<file path="src/rtl/key_scan_pkg.sv">
// Shared types and sizes for the keypad scan controller.
package key_scan_pkg;

  localparam int NUM_KEYS = 16;
  localparam int SEL_W    = 4;

  typedef enum logic [1:0] {
    SCAN = 2'd0,
    DEB  = 2'd1,
    HELD = 2'd2
  } scan_state_e;

endpackage

</file>
<file path="src/rtl/scan_prescaler.sv">
// Scan-step prescaler: counts 0..DIV_MAX while enabled and flags the last count.
module scan_prescaler #(
  parameter int DIV_MAX = 199
) (
  input  logic clk,
  input  logic rst_n,
  input  logic en_i,
  output logic tick_o
);

  localparam int            CW   = (DIV_MAX < 2) ? 1 : $clog2(DIV_MAX + 1);
  localparam logic [CW-1:0] LAST = CW'(DIV_MAX);

  logic [CW-1:0] cnt_q;

  assign tick_o = en_i && (cnt_q == LAST);

  always_ff @(posedge clk or negedge rst_n) begin
    if (!rst_n) begin
      cnt_q <= '0;
    end else if (en_i) begin
      cnt_q <= (cnt_q == LAST) ? '0 : cnt_q + 1'b1;
    end
  end

endmodule

</file>
<file path="src/rtl/key_scan_ctrl.sv">
// Keypad scan controller: drives the decoder select, debounces the return line
// and hands out one key code per confirmed press over valid/ready.
module key_scan_ctrl
  import key_scan_pkg::*;
#(
  parameter int DIV_MAX = 199,
  parameter int DEB_CNT = 4
) (
  input  logic             clk,
  input  logic             rst_n,
  input  logic             en,
  output logic [SEL_W-1:0] sel,
  input  logic             key_in,
  output logic [SEL_W-1:0] key_code,
  output logic             key_valid,
  input  logic             key_ready,
  output logic             overflow
);

  localparam logic [3:0] DEB_L = 4'(DEB_CNT);

  logic             tick;
  logic             sync1_q, smp_q;
  scan_state_e      state_q;
  logic [SEL_W-1:0] sel_q, cand_q, code_q;
  logic [3:0]       cnt_q, rcnt_q;
  logic             valid_q, ovf_q;

  logic             confirm_d;
  logic [SEL_W-1:0] confirm_code_d;
  logic [3:0]       cnt_inc_d, rcnt_inc_d;

  scan_prescaler #(.DIV_MAX(DIV_MAX)) u_prescaler (
    .clk   (clk),
    .rst_n (rst_n),
    .en_i  (en),
    .tick_o(tick)
  );

  assign cnt_inc_d  = cnt_q + 4'd1;
  assign rcnt_inc_d = rcnt_q + 4'd1;

  // With DEB_CNT=1 the confirm happens on the detection tick, before cand is loaded.
  always_comb begin
    confirm_d      = 1'b0;
    confirm_code_d = cand_q;
    if (tick && smp_q) begin
      if (state_q == SCAN && DEB_CNT == 1) begin
        confirm_d      = 1'b1;
        confirm_code_d = sel_q;
      end else if (state_q == DEB && cnt_inc_d == DEB_L) begin
        confirm_d = 1'b1;
      end
    end
  end

  always_ff @(posedge clk or negedge rst_n) begin
    if (!rst_n) begin
      sync1_q <= 1'b0;
      smp_q   <= 1'b0;
      state_q <= SCAN;
      sel_q   <= '0;
      cand_q  <= '0;
      cnt_q   <= '0;
      rcnt_q  <= '0;
      code_q  <= '0;
      valid_q <= 1'b0;
      ovf_q   <= 1'b0;
    end else begin
      sync1_q <= key_in;
      smp_q   <= sync1_q;

      if (tick) begin
        unique case (state_q)
          SCAN: begin
            if (smp_q) begin
              cand_q  <= sel_q;
              cnt_q   <= 4'd1;
              rcnt_q  <= '0;
              state_q <= (DEB_CNT == 1) ? HELD : DEB;
            end else begin
              sel_q <= sel_q + 1'b1;
            end
          end
          DEB: begin
            if (smp_q) begin
              cnt_q <= cnt_inc_d;
              if (cnt_inc_d == DEB_L) begin
                rcnt_q  <= '0;
                state_q <= HELD;
              end
            end else begin
              sel_q   <= cand_q + 1'b1;
              state_q <= SCAN;
            end
          end
          HELD: begin
            if (smp_q) begin
              rcnt_q <= '0;
            end else if (rcnt_inc_d == DEB_L) begin
              rcnt_q  <= '0;
              sel_q   <= cand_q + 1'b1;
              state_q <= SCAN;
            end else begin
              rcnt_q <= rcnt_inc_d;
            end
          end
          default: state_q <= SCAN;
        endcase
      end

      ovf_q <= 1'b0;
      if (confirm_d) begin
        if (!valid_q || key_ready) begin
          code_q  <= confirm_code_d;
          valid_q <= 1'b1;
        end else begin
          ovf_q <= 1'b1;
        end
      end else if (valid_q && key_ready) begin
        valid_q <= 1'b0;
      end
    end
  end

  assign sel       = sel_q;
  assign key_code  = code_q;
  assign key_valid = valid_q;
  assign overflow  = ovf_q;

endmodule
</file>
<file path="config.mk">
export PLATFORM = ihp-sg13g2
export DESIGN_NAME = key_scan_ctrl
export DESIGN_NICKNAME = d
export VERILOG_FILES = /design/src/rtl/key_scan_pkg.sv /design/src/rtl/scan_prescaler.sv /design/src/rtl/key_scan_ctrl.sv
export SDC_FILE = /design/constraint.sdc
export NUM_CORES = 1
export LEC_CHECK = 0
export ABC_CLOCK_PERIOD_IN_PS = 1950
export BUFFER_PORTS_ARGS = -buffer_cell sg13g2_buf_2
export CELL_PAD_IN_SITES_DETAIL_PLACEMENT = 1
export CELL_PAD_IN_SITES_GLOBAL_PLACEMENT = 1
export CORE_MARGIN = 24
export CORE_UTILIZATION = 51
export DETAILED_ROUTE_END_ITERATION = 10
export GPL_TIMING_DRIVEN = 0
export PLACE_DENSITY_LB_ADDON = 0.1
export SYNTH_ARGS = -nofsm -noshare
export SYNTH_HDL_FRONTEND = slang
export SYNTH_SLANG_ARGS = --single-unit
</file>
<file path="constraint.sdc">
create_clock -name clk -period 1.95 [get_ports clk]
set_clock_uncertainty 0.05 [all_clocks]
set_input_delay 0.2925 -clock clk [delete_from_list [all_inputs] [get_ports clk]]
set_output_delay 0.2925 -clock clk [all_outputs]
set_load 0.005 [all_outputs]
</file>
==> impl_metrics.yaml, run 1 <==
yosys:
  ys_seq_area_frac: 0.547
  synth_most_common_cell: "dfrbpq_1"
  avgSynthCellArea_um2: 18.0
  synth.distinct_cells: 27
  synth_comb_area_leader: "simple AND/OR/NAND/NOR gates"
  synthMuxAreaShare: 0.0537
  synthTopCellsByCount: "dfrbpq_1 (34), o21ai_1 (17), nand3_1 (15)"
  synthFlopType: "dfrbpq_1"
  syn_nets: 174
  synth_area_leaders: "dfrbpq_1 (55%), mux2_1 (5.4%), o21ai_1 (5.1%)"
  synth_xor_area_frac: 0.0429
  yosys_warnings: 1
  syn_inst: 169
  synth_area_mm2: 0.00304
  yosys.area.top_type: "dfrbpq_1"
  synth_compound_area_frac: 0.0942
  synth-simple-area-share: 0.227
  synth_top_area_frac: 0.547
  ys_ff_latch: 34
floorplanning:
  fp.dieArea_mm2: 0.0157
  rows: 19
  ioPinCount: 15
  dieHeight_um: 125
  taps: 0
  core_area_mm2: 0.00552
  initial_core_util: 0.552
  die_w_um: 125
power:
  p_per_area_mw_per_mm2: 441
  power_frac_seq: 0.700
  leakage_nw: 129
  switching_share: 0.175
  p_sw_w: 0.000263
  intPower_w: 0.00124
  p_comb_frac: 0.070
  pwr-share-clk: 0.231
  vdd_ir_drop_max_mv: 5.40
worst_setup_path:
  cp-end-kind: "flip-flop"
  worst_ep_arrival_time_ns: 1.57
  rr_startpoint: "state_q[0]$_DFFE_PN0P_"
  reg2reg_depth: 6
  path_max_fanout: 8
  crit_path_end: "key_code[1]$_DFFE_PN0P_"
  startpoint_type: "flip-flop"
  ff2ff_setup_slack_ns: 0.43
  critPathLaunch: "state_q[0]$_DFFE_PN0P_"
  reg2reg_to: "key_code[1]$_DFFE_PN0P_"
  critical_path_class: "reg2reg"
  critical_path_required_ns: 2.00
global_route:
  gr-total-overflow: 0
  grt_pass1_wl_um: 8860
  grt_pass1_vias: 1396
  track_usage: 0.0510
  antenna_found_initial: 0
  grt_max_degree: 9
sta:
  fmax_mhz: 658
  drv_fanout: 0
  hold_viol: 0
  setup_ws_ns: 0.430
  min_period_over_period: 0.780
  worst_pin_slew_ns: 0.341
  report.final.slew_viol_count: 0
  slew_headroom: 0.864
  rsz0062_at_grt: "no"
  min_period_ns: 1.52
  setup_viol_count_final: 0
  tns_ns: 0
placed_design:
  gp_congestion: 0.500
  dp_hpwl_um: 4120
  dp_worst_setup_slack_ns: 0.396
  port_buffers: 14
clocking:
  clk_latency_ns: 0.22
  cts_root_buf: "buf_4"
  cts_tree: "built"
  clkSlewWorstSetupHoldPaths_ns: 0.04
  numCtsBuffers: 9
  clk_path_buf_depth: 2
  postCtsHoldBufs: 0
  postCtsSetupBuffers: 0
  htree_levels: 3
  cts_resized: 0
  clock_sinks: 34
final_layout:
  syn_to_final_growth_pct: 11.7
  antenna_cells: 0
  register_area_mm2: 0.00167
  multiInputGateArea_mm2: 0.00127
  num-fill-cells: 364
  layout.nets: 208
  drive_gt1_frac: 0.130
drt:
  ant_nets: 0
  viasPerCell: 6.49
  first_iter_violations: 74
  vias: 1344
  wl_per_cell_um: 25.8
  drtPass1Iterations: 4
  wl_um: 5330
  drc: 0
outcome:
  outcome: "finished clean"
flow_run:
  maxCapViolations: 0
hold_path:
  worstHoldPathType: "in2reg"
[registers in the layout (all words and copies together) (netlist names)]
signal	count
key_code	4
smp_q	1
overflow	1
sel	4
cnt_q	4
rcnt_q	4
state_q	2
key_valid	1
sync1_q	1
u_prescaler.cnt_q	8
cand_q	4
[stage by stage]
stage,area [µm²],instances,hold slack [ns],util,total power (W)
floorplan,3040,169,0.134,-,0.00112
global placement,3170,183,0.136,0.575,0.00114
detailed placement,3240,192,0.136,0.587,0.00116
CTS,3400,207,0.0964,0.616,0.00151
global route,3400,207,0.0779,0.616,0.00156
finish,3400,207,0.102,0.616,0.00150
[logic make-up after synthesis]
kind of cell / after synthesis
and+or+nand+nor: 75
DFF: 34
AOI/OAI and AO/OA: 30
buffers and inverters: 12
xor gates and xnor gates: 9
muxes: 9
[how the worst min path moves through the flow]
stage | depth (start not counted) | endpoint | startpoint | slack (ns)
after global placement | 0 | smp_q$_DFF_PN0_ | sync1_q$_DFF_PN0_ | 0.14
after detailed placement | 0 | smp_q$_DFF_PN0_ | sync1_q$_DFF_PN0_ | 0.14
after floorplan | 0 | smp_q$_DFF_PN0_ | sync1_q$_DFF_PN0_ | 0.13
after CTS | 1 | sync1_q$_DFF_PN0_ | key_in | 0.1
final | 1 | sync1_q$_DFF_PN0_ | key_in | 0.10
after global routing | 1 | sync1_q$_DFF_PN0_ | key_in | 0.08
[cells in the final DEF (no fill, tap or decap), types with 7 or more instances in the layout]
master    instances
buf_2            14
o21ai_1          17
mux2_1            9
nand2_1          13
a21oi_1           7
buf_1            11
nor2_1           10
dfrbpq_1         34
buf_4             9
nand3_1          15
inv_1            14
[critical path: stages (launching register included)]
cell,delay [ns]
dfrbpq_1,0.19
buf_8,0.08
buf_1,0.17
nand4_1,0.23
nor2_1,0.13
nand4_1,0.34
mux2_1,0.21
[area by class of cell]
| cell class | instances | share of cell area |
|---|---|---|
| Timing Repair Buffer | 23 | 0.0566 |
| Multi-Input combinational cell | 123 | 0.374 |
| Inverter | 8 | 0.0128 |
| Clock buffer | 9 | 0.0384 |
| Buffer | 4 | 0.0182 |
| Clock inverter | 6 | 0.00961 |
| Sequential cell | 34 | 0.490 |
[power groups by stage]
stage	Clock (W)	Combinational, W	Sequential [W]
final	0.000346	0.000104	0.00105
after global routing	0.000389	0.000117	0.00106
after CTS	0.000354	0.000105	0.00105
after detailed placement	0	0.000104	0.00106
after global placement	0	0.0000908	0.00105
after floorplan	0	0.0000714	0.00105
[layer usage]
layer	wire (µm)	track usage	up-vias
Metal5	0	0	-
Metal4	19	0	0
Metal2	3040	0.138	642
Metal1	-	-	696
Metal3	2270	0.0736	6
Power figures use the tool's default switching activity.
==> inputs of run 2 (changes only) <==
--- a/config.mk
+++ b/config.mk
@@ -5,12 +5,13 @@
 export SDC_FILE = /design/constraint.sdc
 export NUM_CORES = 1
 export LEC_CHECK = 0
-export ABC_CLOCK_PERIOD_IN_PS = 1950
+export ABC_AREA = 1
+export ABC_CLOCK_PERIOD_IN_PS = 1300
 export BUFFER_PORTS_ARGS = -buffer_cell sg13g2_buf_2
 export CELL_PAD_IN_SITES_DETAIL_PLACEMENT = 1
 export CELL_PAD_IN_SITES_GLOBAL_PLACEMENT = 1
 export CORE_MARGIN = 24
-export CORE_UTILIZATION = 51
+export CORE_UTILIZATION = 42
 export DETAILED_ROUTE_END_ITERATION = 10
 export GPL_TIMING_DRIVEN = 0
 export PLACE_DENSITY_LB_ADDON = 0.1
==> constraint.sdc (replaced) <==
create_clock -name clk -period 1.3 [get_ports clk]
set_clock_uncertainty 0.05 [all_clocks]
set_input_delay 0.195 -clock clk [delete_from_list [all_inputs] [get_ports clk]]
set_output_delay 0.195 -clock clk [all_outputs]
set_load 0.005 [all_outputs]
==> impl_metrics.yaml, run 2 <==
final_layout:
  top_register: "u_prescaler.cnt_q"
  final_common_cell: "nand2_1"
  drive_gt1_frac: 0.215
  antenna_cells: 0
  layout.nets: 252
  layout_common_cells: "nand2_1 (40), dfrbpq_1 (31), inv_1 (27)"
  syn_to_final_growth_pct: 17.0
  largest_reg_flops: 8
  finalNonFillerCells: 251
yosys:
  synthTopCellsByCount: "nand2_1 (45), dfrbpq_1 (34), nor2_1 (30)"
  synth.distinct_cells: 18
  ys_seq_area_frac: 0.548
  ys_ff_latch: 34
  syn_nets: 208
  synth_area_mm2: 0.00304
  synth_area_leaders: "dfrbpq_1 (55%), nand2_1 (11%), nor2_1 (7.2%)"
  synth_top_area_frac: 0.548
  synth_most_common_cell: "nand2_1"
  avgSynthCellArea_um2: 15.0
  syn_inst: 203
  yosys_warnings: 1
  yosys.area.top_type: "dfrbpq_1"
  synthFlopType: "dfrbpq_1"
power:
  power_w: 0.00227
  vdd_ir_drop_max_mv: 3.52
  power_frac_seq: 0.697
  intPower_w: 0.00187
  p_per_area_mw_per_mm2: 639
  switching_share: 0.178
  p_sw_w: 0.000403
  leakage_nw: 189
  pwr-share-clk: 0.235
  p_comb_frac: 0.068
worst_setup_path:
  startpoint_type: "flip-flop"
  path_max_fanout: 3
  cpMaxStageDelayCell: "dfrbpq_1"
  critical_path_class: "reg2reg"
  cp_common_cell: "nor2_2"
  crit_chain: "nand3_1 -> nor2_2 -> inv_2 -> nor2_2 -> buf_2 -> buf_2 -> nand2_2 -> nor3_2 -> nor2_2 -> nor2_1"
  rr_startpoint: "u_prescaler.cnt_q[1]$_DFFE_PN0P_"
  cp-end-kind: "flip-flop"
  critPathLaunch: "u_prescaler.cnt_q[1]$_DFFE_PN0P_"
  max_stage_delay_ns: 0.20
  critical_path_required_ns: 1.35
  crit_family: "simple AND/OR/NAND/NOR gates"
  worst-path-buf-inv: 3
  worst_ep_arrival_time_ns: 1.25
clocking:
  clkSlewWorstSetupHoldPaths_ns: 0.04
  clock_sinks: 34
  cts_tree: "built"
  numCtsBuffers: 9
  htree_levels: 3
  cts_root_buf: "buf_4"
  clk_latency_ns: 0.23
  clk_path_buf_depth: 2
placed_design:
  dp_hpwl_um: 4030
  placedCellCount: 223
  port_buffers: 14
  gp_congestion: 0.472
hold_path:
  worstHoldPathType: "in2reg"
  worstHoldStart: "en"
sta:
  worst_pin_slew_ns: 0.246
  min_period_over_period: 0.923
  hold_viol: 0
  report.final.slew_viol_count: 0
  setup_viol_count_final: 0
  rsz0062_at_grt: "yes"
  min_period_ns: 1.20
  fmax_mhz: 833
  slew_headroom: 0.902
  drv_fanout: 0
drt:
  wl_per_cell_um: 22.0
  drc: 0
  drtPass1Iterations: 4
  vias: 1384
  viasPerCell: 5.51
  wl_um: 5510
  first_iter_violations: 45
  ant_nets: 0
global_route:
  gr-total-overflow: 0
  track_usage: 0.0452
  antenna_found_initial: 0
  grt_max_degree: 9
  grt_pass1_vias: 1473
  grt_pass1_wl_um: 8810
floorplanning:
  taps: 0
  core_area_mm2: 0.00674
  initial_core_util: 0.450
  rows: 21
  die_w_um: 133
  dieHeight_um: 133
  ioPinCount: 15
  fp.dieArea_mm2: 0.0177
flow_run:
  maxCapViolations: 0
outcome:
  outcome: "finished clean"
==> run 2: changes by cell type in the layout (fill, tap and decap cells not counted), moves of 5 or more <==
cell	before	now
inv_1	14	27
or2_1	5	0
nand2_2	1	7
nand3_1	15	9
mux2_1	9	0
nor2_2	1	8
nor2_1	10	26
nand2_1	13	40
==> run 2: cells by family after synthesis <==
| kind of cell | share of synthesized area |
|---|---|
| compound gates | 0.0687 |
| xor+xnor | 0.0335 |
| buf+inv | 0.0502 |
| flops | 0.548 |
| simple gates | 0.299 |
==> run 2: layout make-up <==
type / count / area (µm²)
Inverter: 24 / 136
Clock inverter: 6 / 32.7
Clock buffer: 9 / 131
Sequential cell: 34 / 1670
Fill cell: 480 / 3190
Multi-Input combinational cell: 143 / 1270
Timing Repair Buffer: 33 / 292
Buffer: 2 / 23.6
==> run 2: path summary, 6_finish.rpt <==
check,end,slack [ns],cells past startpoint
min,u_prescaler.cnt_q[0]$_DFFE_PN0P_,0.09,2
max,rcnt_q[0]$_DFFE_PN0P_,0.1,10
min in group asynchronous,u_prescaler.cnt_q[7]$_DFFE_PN0P_,0.30,2
max reg2reg,rcnt_q[0]$_DFFE_PN0P_,0.1,10
min reg2reg,smp_q$_DFF_PN0_,0.15,0
max in group asynchronous,u_prescaler.cnt_q[0]$_DFFE_PN0P_,0.60,3
==> run 2: power groups by stage <==
stage / Clock [W] / Combinational, W / Sequential [W]
3_3_place_gp: 0 / 0.000127 / 0.00158
2_1_floorplan: 0 / 0.000100 / 0.00157
5_1_grt: 0.000599 / 0.000176 / 0.00159
3_5_place_dp: 0 / 0.000143 / 0.00159
4_1_cts: 0.000546 / 0.000151 / 0.00157
6_report: 0.000533 / 0.000155 / 0.00158
==> run 2: routing by layer <==
metal / wire (µm) / track usage / up-vias / part of all wire
Metal3: 2210 / 0.0680 / 9 / 0.40
Metal4: 19 / 0 / 0 / 0.0034
Metal5: 0 / 0 / - / 0
Metal1: - / - / 754 / -
Metal2: 3280 / 0.119 / 621 / 0.60
==> run 2: stage by stage <==
step / worst slack (ns) / area (µm²) / setup TNS, ns / util / hold slack, ns
after floorplan: 0.186 / 3040 / 0 / - / 0.134
after global placement: -0.0747 / 3160 / -0.583 / 0.469 / 0.138
after detailed placement: -0.183 / 3210 / -1.20 / 0.476 / 0.141
after CTS: 0.00773 / 3430 / 0 / 0.509 / 0.0889
after global routing: -0.0387 / 3550 / -0.116 / 0.527 / 0.0815
final: 0.0999 / 3550 / 0 / 0.527 / 0.0921
==> run 2: repair_timing <==
action	in CTS	in global routing
hold buffers	1	0
setup buffers	5	7
endpoints found under the setup margin	10	19
hold endpoints to repair	1	0
pin swaps	4	12
gates resized for setup	3	16
==> inputs of run 3 (changes only) <==
--- a/config.mk
+++ b/config.mk
@@ -6,15 +6,16 @@
 export NUM_CORES = 1
 export LEC_CHECK = 0
 export ABC_AREA = 1
-export ABC_CLOCK_PERIOD_IN_PS = 1300
+export ABC_CLOCK_PERIOD_IN_PS = 1500
 export BUFFER_PORTS_ARGS = -buffer_cell sg13g2_buf_2
 export CELL_PAD_IN_SITES_DETAIL_PLACEMENT = 1
 export CELL_PAD_IN_SITES_GLOBAL_PLACEMENT = 1
 export CORE_MARGIN = 24
-export CORE_UTILIZATION = 42
+export CORE_UTILIZATION = 50
 export DETAILED_ROUTE_END_ITERATION = 10
 export GPL_TIMING_DRIVEN = 0
 export PLACE_DENSITY_LB_ADDON = 0.1
+export RECOVER_POWER = 100
 export SYNTH_ARGS = -nofsm -noshare
 export SYNTH_HDL_FRONTEND = slang
 export SYNTH_SLANG_ARGS = --single-unit
==> constraint.sdc (replaced) <==
create_clock -name clk -period 1.5 [get_ports clk]
set_clock_uncertainty 0.05 [all_clocks]
set_input_delay 0.225 -clock clk [delete_from_list [all_inputs] [get_ports clk]]
set_output_delay 0.225 -clock clk [all_outputs]
set_load 0.005 [all_outputs]
==> impl_metrics.yaml, run 3 (synthesis results as in run 2) <==
drt:
  ant_nets: 0
  wl_per_cell_um: 21.9
  drtPass1Iterations: 4
  vias: 1361
  viasPerCell: 5.65
  first_iter_violations: 105
  drc: 0
  wl_um: 5270
power:
  power_w: 0.00194
  vdd_ir_drop_max_mv: 3.07
  p_per_area_mw_per_mm2: 576
  leakage_nw: 125
clocking:
  htree_levels: 3
  clock_sinks: 34
  clk_latency_ns: 0.22
  numCtsBuffers: 9
  clkSlewWorstSetupHoldPaths_ns: 0.04
  clk_path_buf_depth: 2
  cts_tree: "built"
  cts_root_buf: "buf_4"
final_layout:
  layout_common_cells: "nand2_1 (45), dfrbpq_1 (34), nor2_1 (31)"
  drive_gt1_frac: 0.0954
  final_common_cell: "nand2_1"
  top_register: "u_prescaler.cnt_q"
  largest_reg_flops: 8
  num-fill-cells: 402
  layout.nets: 242
  syn_to_final_growth_pct: 10.9
  antenna_cells: 0
worst_setup_path:
  startpoint_type: "flip-flop"
  worst-path-buf-inv: 3
  critical_path_required_ns: 1.56
  cpMaxStageDelayCell: "dfrbpq_1"
  worst_ep_arrival_time_ns: 1.41
  crit_family: "simple AND/OR/NAND/NOR gates"
  crit_chain: "nand3_1 -> nor2_1 -> inv_2 -> nor2_2 -> nand2_2 -> nor2_2 -> buf_2 -> inv_2 -> o21ai_1 -> nor2b_1"
  cp-end-kind: "flip-flop"
  path_max_fanout: 8
  max_stage_delay_ns: 0.22
  critical_path_class: "reg2reg"
sta:
  whs_ns: 0.0377
  setup_ws_ns: 0.146
  setup_viol_count_final: 0
  drv_fanout: 0
  rsz0062_at_grt: "yes"
  report.final.slew_viol_count: 0
  slew_headroom: 0.874
  hold_viol: 0
  worst_pin_slew_ns: 0.316
  min_period_over_period: 0.903
  min_period_ns: 1.35
  fmax_mhz: 738
flow_run:
  maxCapViolations: 0
global_route:
  track_usage: 0.0500
  antenna_found_initial: 0
  gr-total-overflow: 0
  grt_pass1_vias: 1446
  grt_max_degree: 9
  grt_pass1_wl_um: 8670
floorplanning:
  taps: 0
  die_w_um: 126
  ioPinCount: 15
  initial_core_util: 0.544
  fp.dieArea_mm2: 0.0159
  dieHeight_um: 126
  rows: 19
  core_area_mm2: 0.00558
placed_design:
  gp_congestion: 0.506
  port_buffers: 14
  dp_hpwl_um: 4090
  dp_worst_setup_slack_ns: -0.0173
outcome:
  outcome: "finished clean"
hold_path:
  worstHoldPathType: "in2reg"
==> run 3: cell types whose count changed in the layout (fill, tap and decap cells not counted), moves of 2 or more <==
cell,previous run,this run
buf_2,17,6
buf_1,14,19
nand2_1,40,45
nand2_2,7,2
nor2_1,26,31
nor2_2,8,3
buf_4,12,9
dfrbpq_1,31,34
dfrbpq_2,3,0
nor3_1,5,7
nor3_2,2,0
==> run 3: final cells by class <==
| cell class | instances | area [µm²] | share of cell area |
|---|---|---|---|
| flip-flops and latches | 34 | 1670 | 0.495 |
| multi-input cells | 143 | 1210 | 0.360 |
| repair buffers | 23 | 174 | 0.0517 |
| inverters | 24 | 134 | 0.0399 |
| clock buffers | 9 | 131 | 0.0388 |
| clock inverters | 6 | 32.7 | 0.00970 |
| plain buffers | 2 | 18.1 | 0.00539 |
==> run 3: routing by layer <==
metal / global-route usage / wire length (µm)
Metal4: 0 / 83
Metal3: 0.0766 / 2300
Metal5: 0 / 0
Metal2: 0.129 / 2890
==> run 3: metrics by stage <==
step	util	TNS, ns	cells	area (µm²)
2_1_floorplan	-	0	203	3040
3_3_place_gp	0.567	0	217	3160
3_5_place_dp	0.576	-0.0173	224	3220
4_1_cts	0.605	0	239	3380
5_1_grt	0.603	-0.0196	241	3370
6_report	0.603	0	241	3370
==> run 3: power breakdown <==
group	switching, W	internal, W
Combinational	0.0000711	0.0000564
Sequential	0.0000427	0.00132
Clock	0.000220	0.000231
Total	0.000334	0.00161
==> run 3: path summary, 6_finish.rpt <==
check                                                       from                          endpoint  slack [ns]  depth (start not counted)
worst max-delay path            u_prescaler.cnt_q[0]$_DFFE_PN0P_              cnt_q[2]$_DFFE_PN0P_        0.15                         10
worst min-delay path                                      key_in                 sync1_q$_DFF_PN0_        0.04                          1
worst max register to register  u_prescaler.cnt_q[0]$_DFFE_PN0P_              cnt_q[2]$_DFFE_PN0P_        0.15                         10
worst min register to register                 sync1_q$_DFF_PN0_                   smp_q$_DFF_PN0_        0.15                          0
max in group asynchronous                                  rst_n  u_prescaler.cnt_q[1]$_DFFE_PN0P_        0.81                          3
min in group asynchronous                                  rst_n  u_prescaler.cnt_q[7]$_DFFE_PN0P_        0.30                          2
==> run 3: timing repair <==
item / CTS / global route
gates resized for setup: 0 / 1
hold buffers: 0 / 0
endpoints found under the setup margin: 0 / 8
setup buffers: 0 / 2
==> run 3: worst register-to-register path, stage by stage (launching register included) <==
cell and delay, ns:
dfrbpq_1 0.22, nand3_1 0.12, nor2_1 0.15, inv_2 0.06
nor2_2 0.14, nand2_2 0.12, nor2_2 0.10, buf_2 0.14
inv_2 0.05, o21ai_1 0.05, nor2b_1 0.05
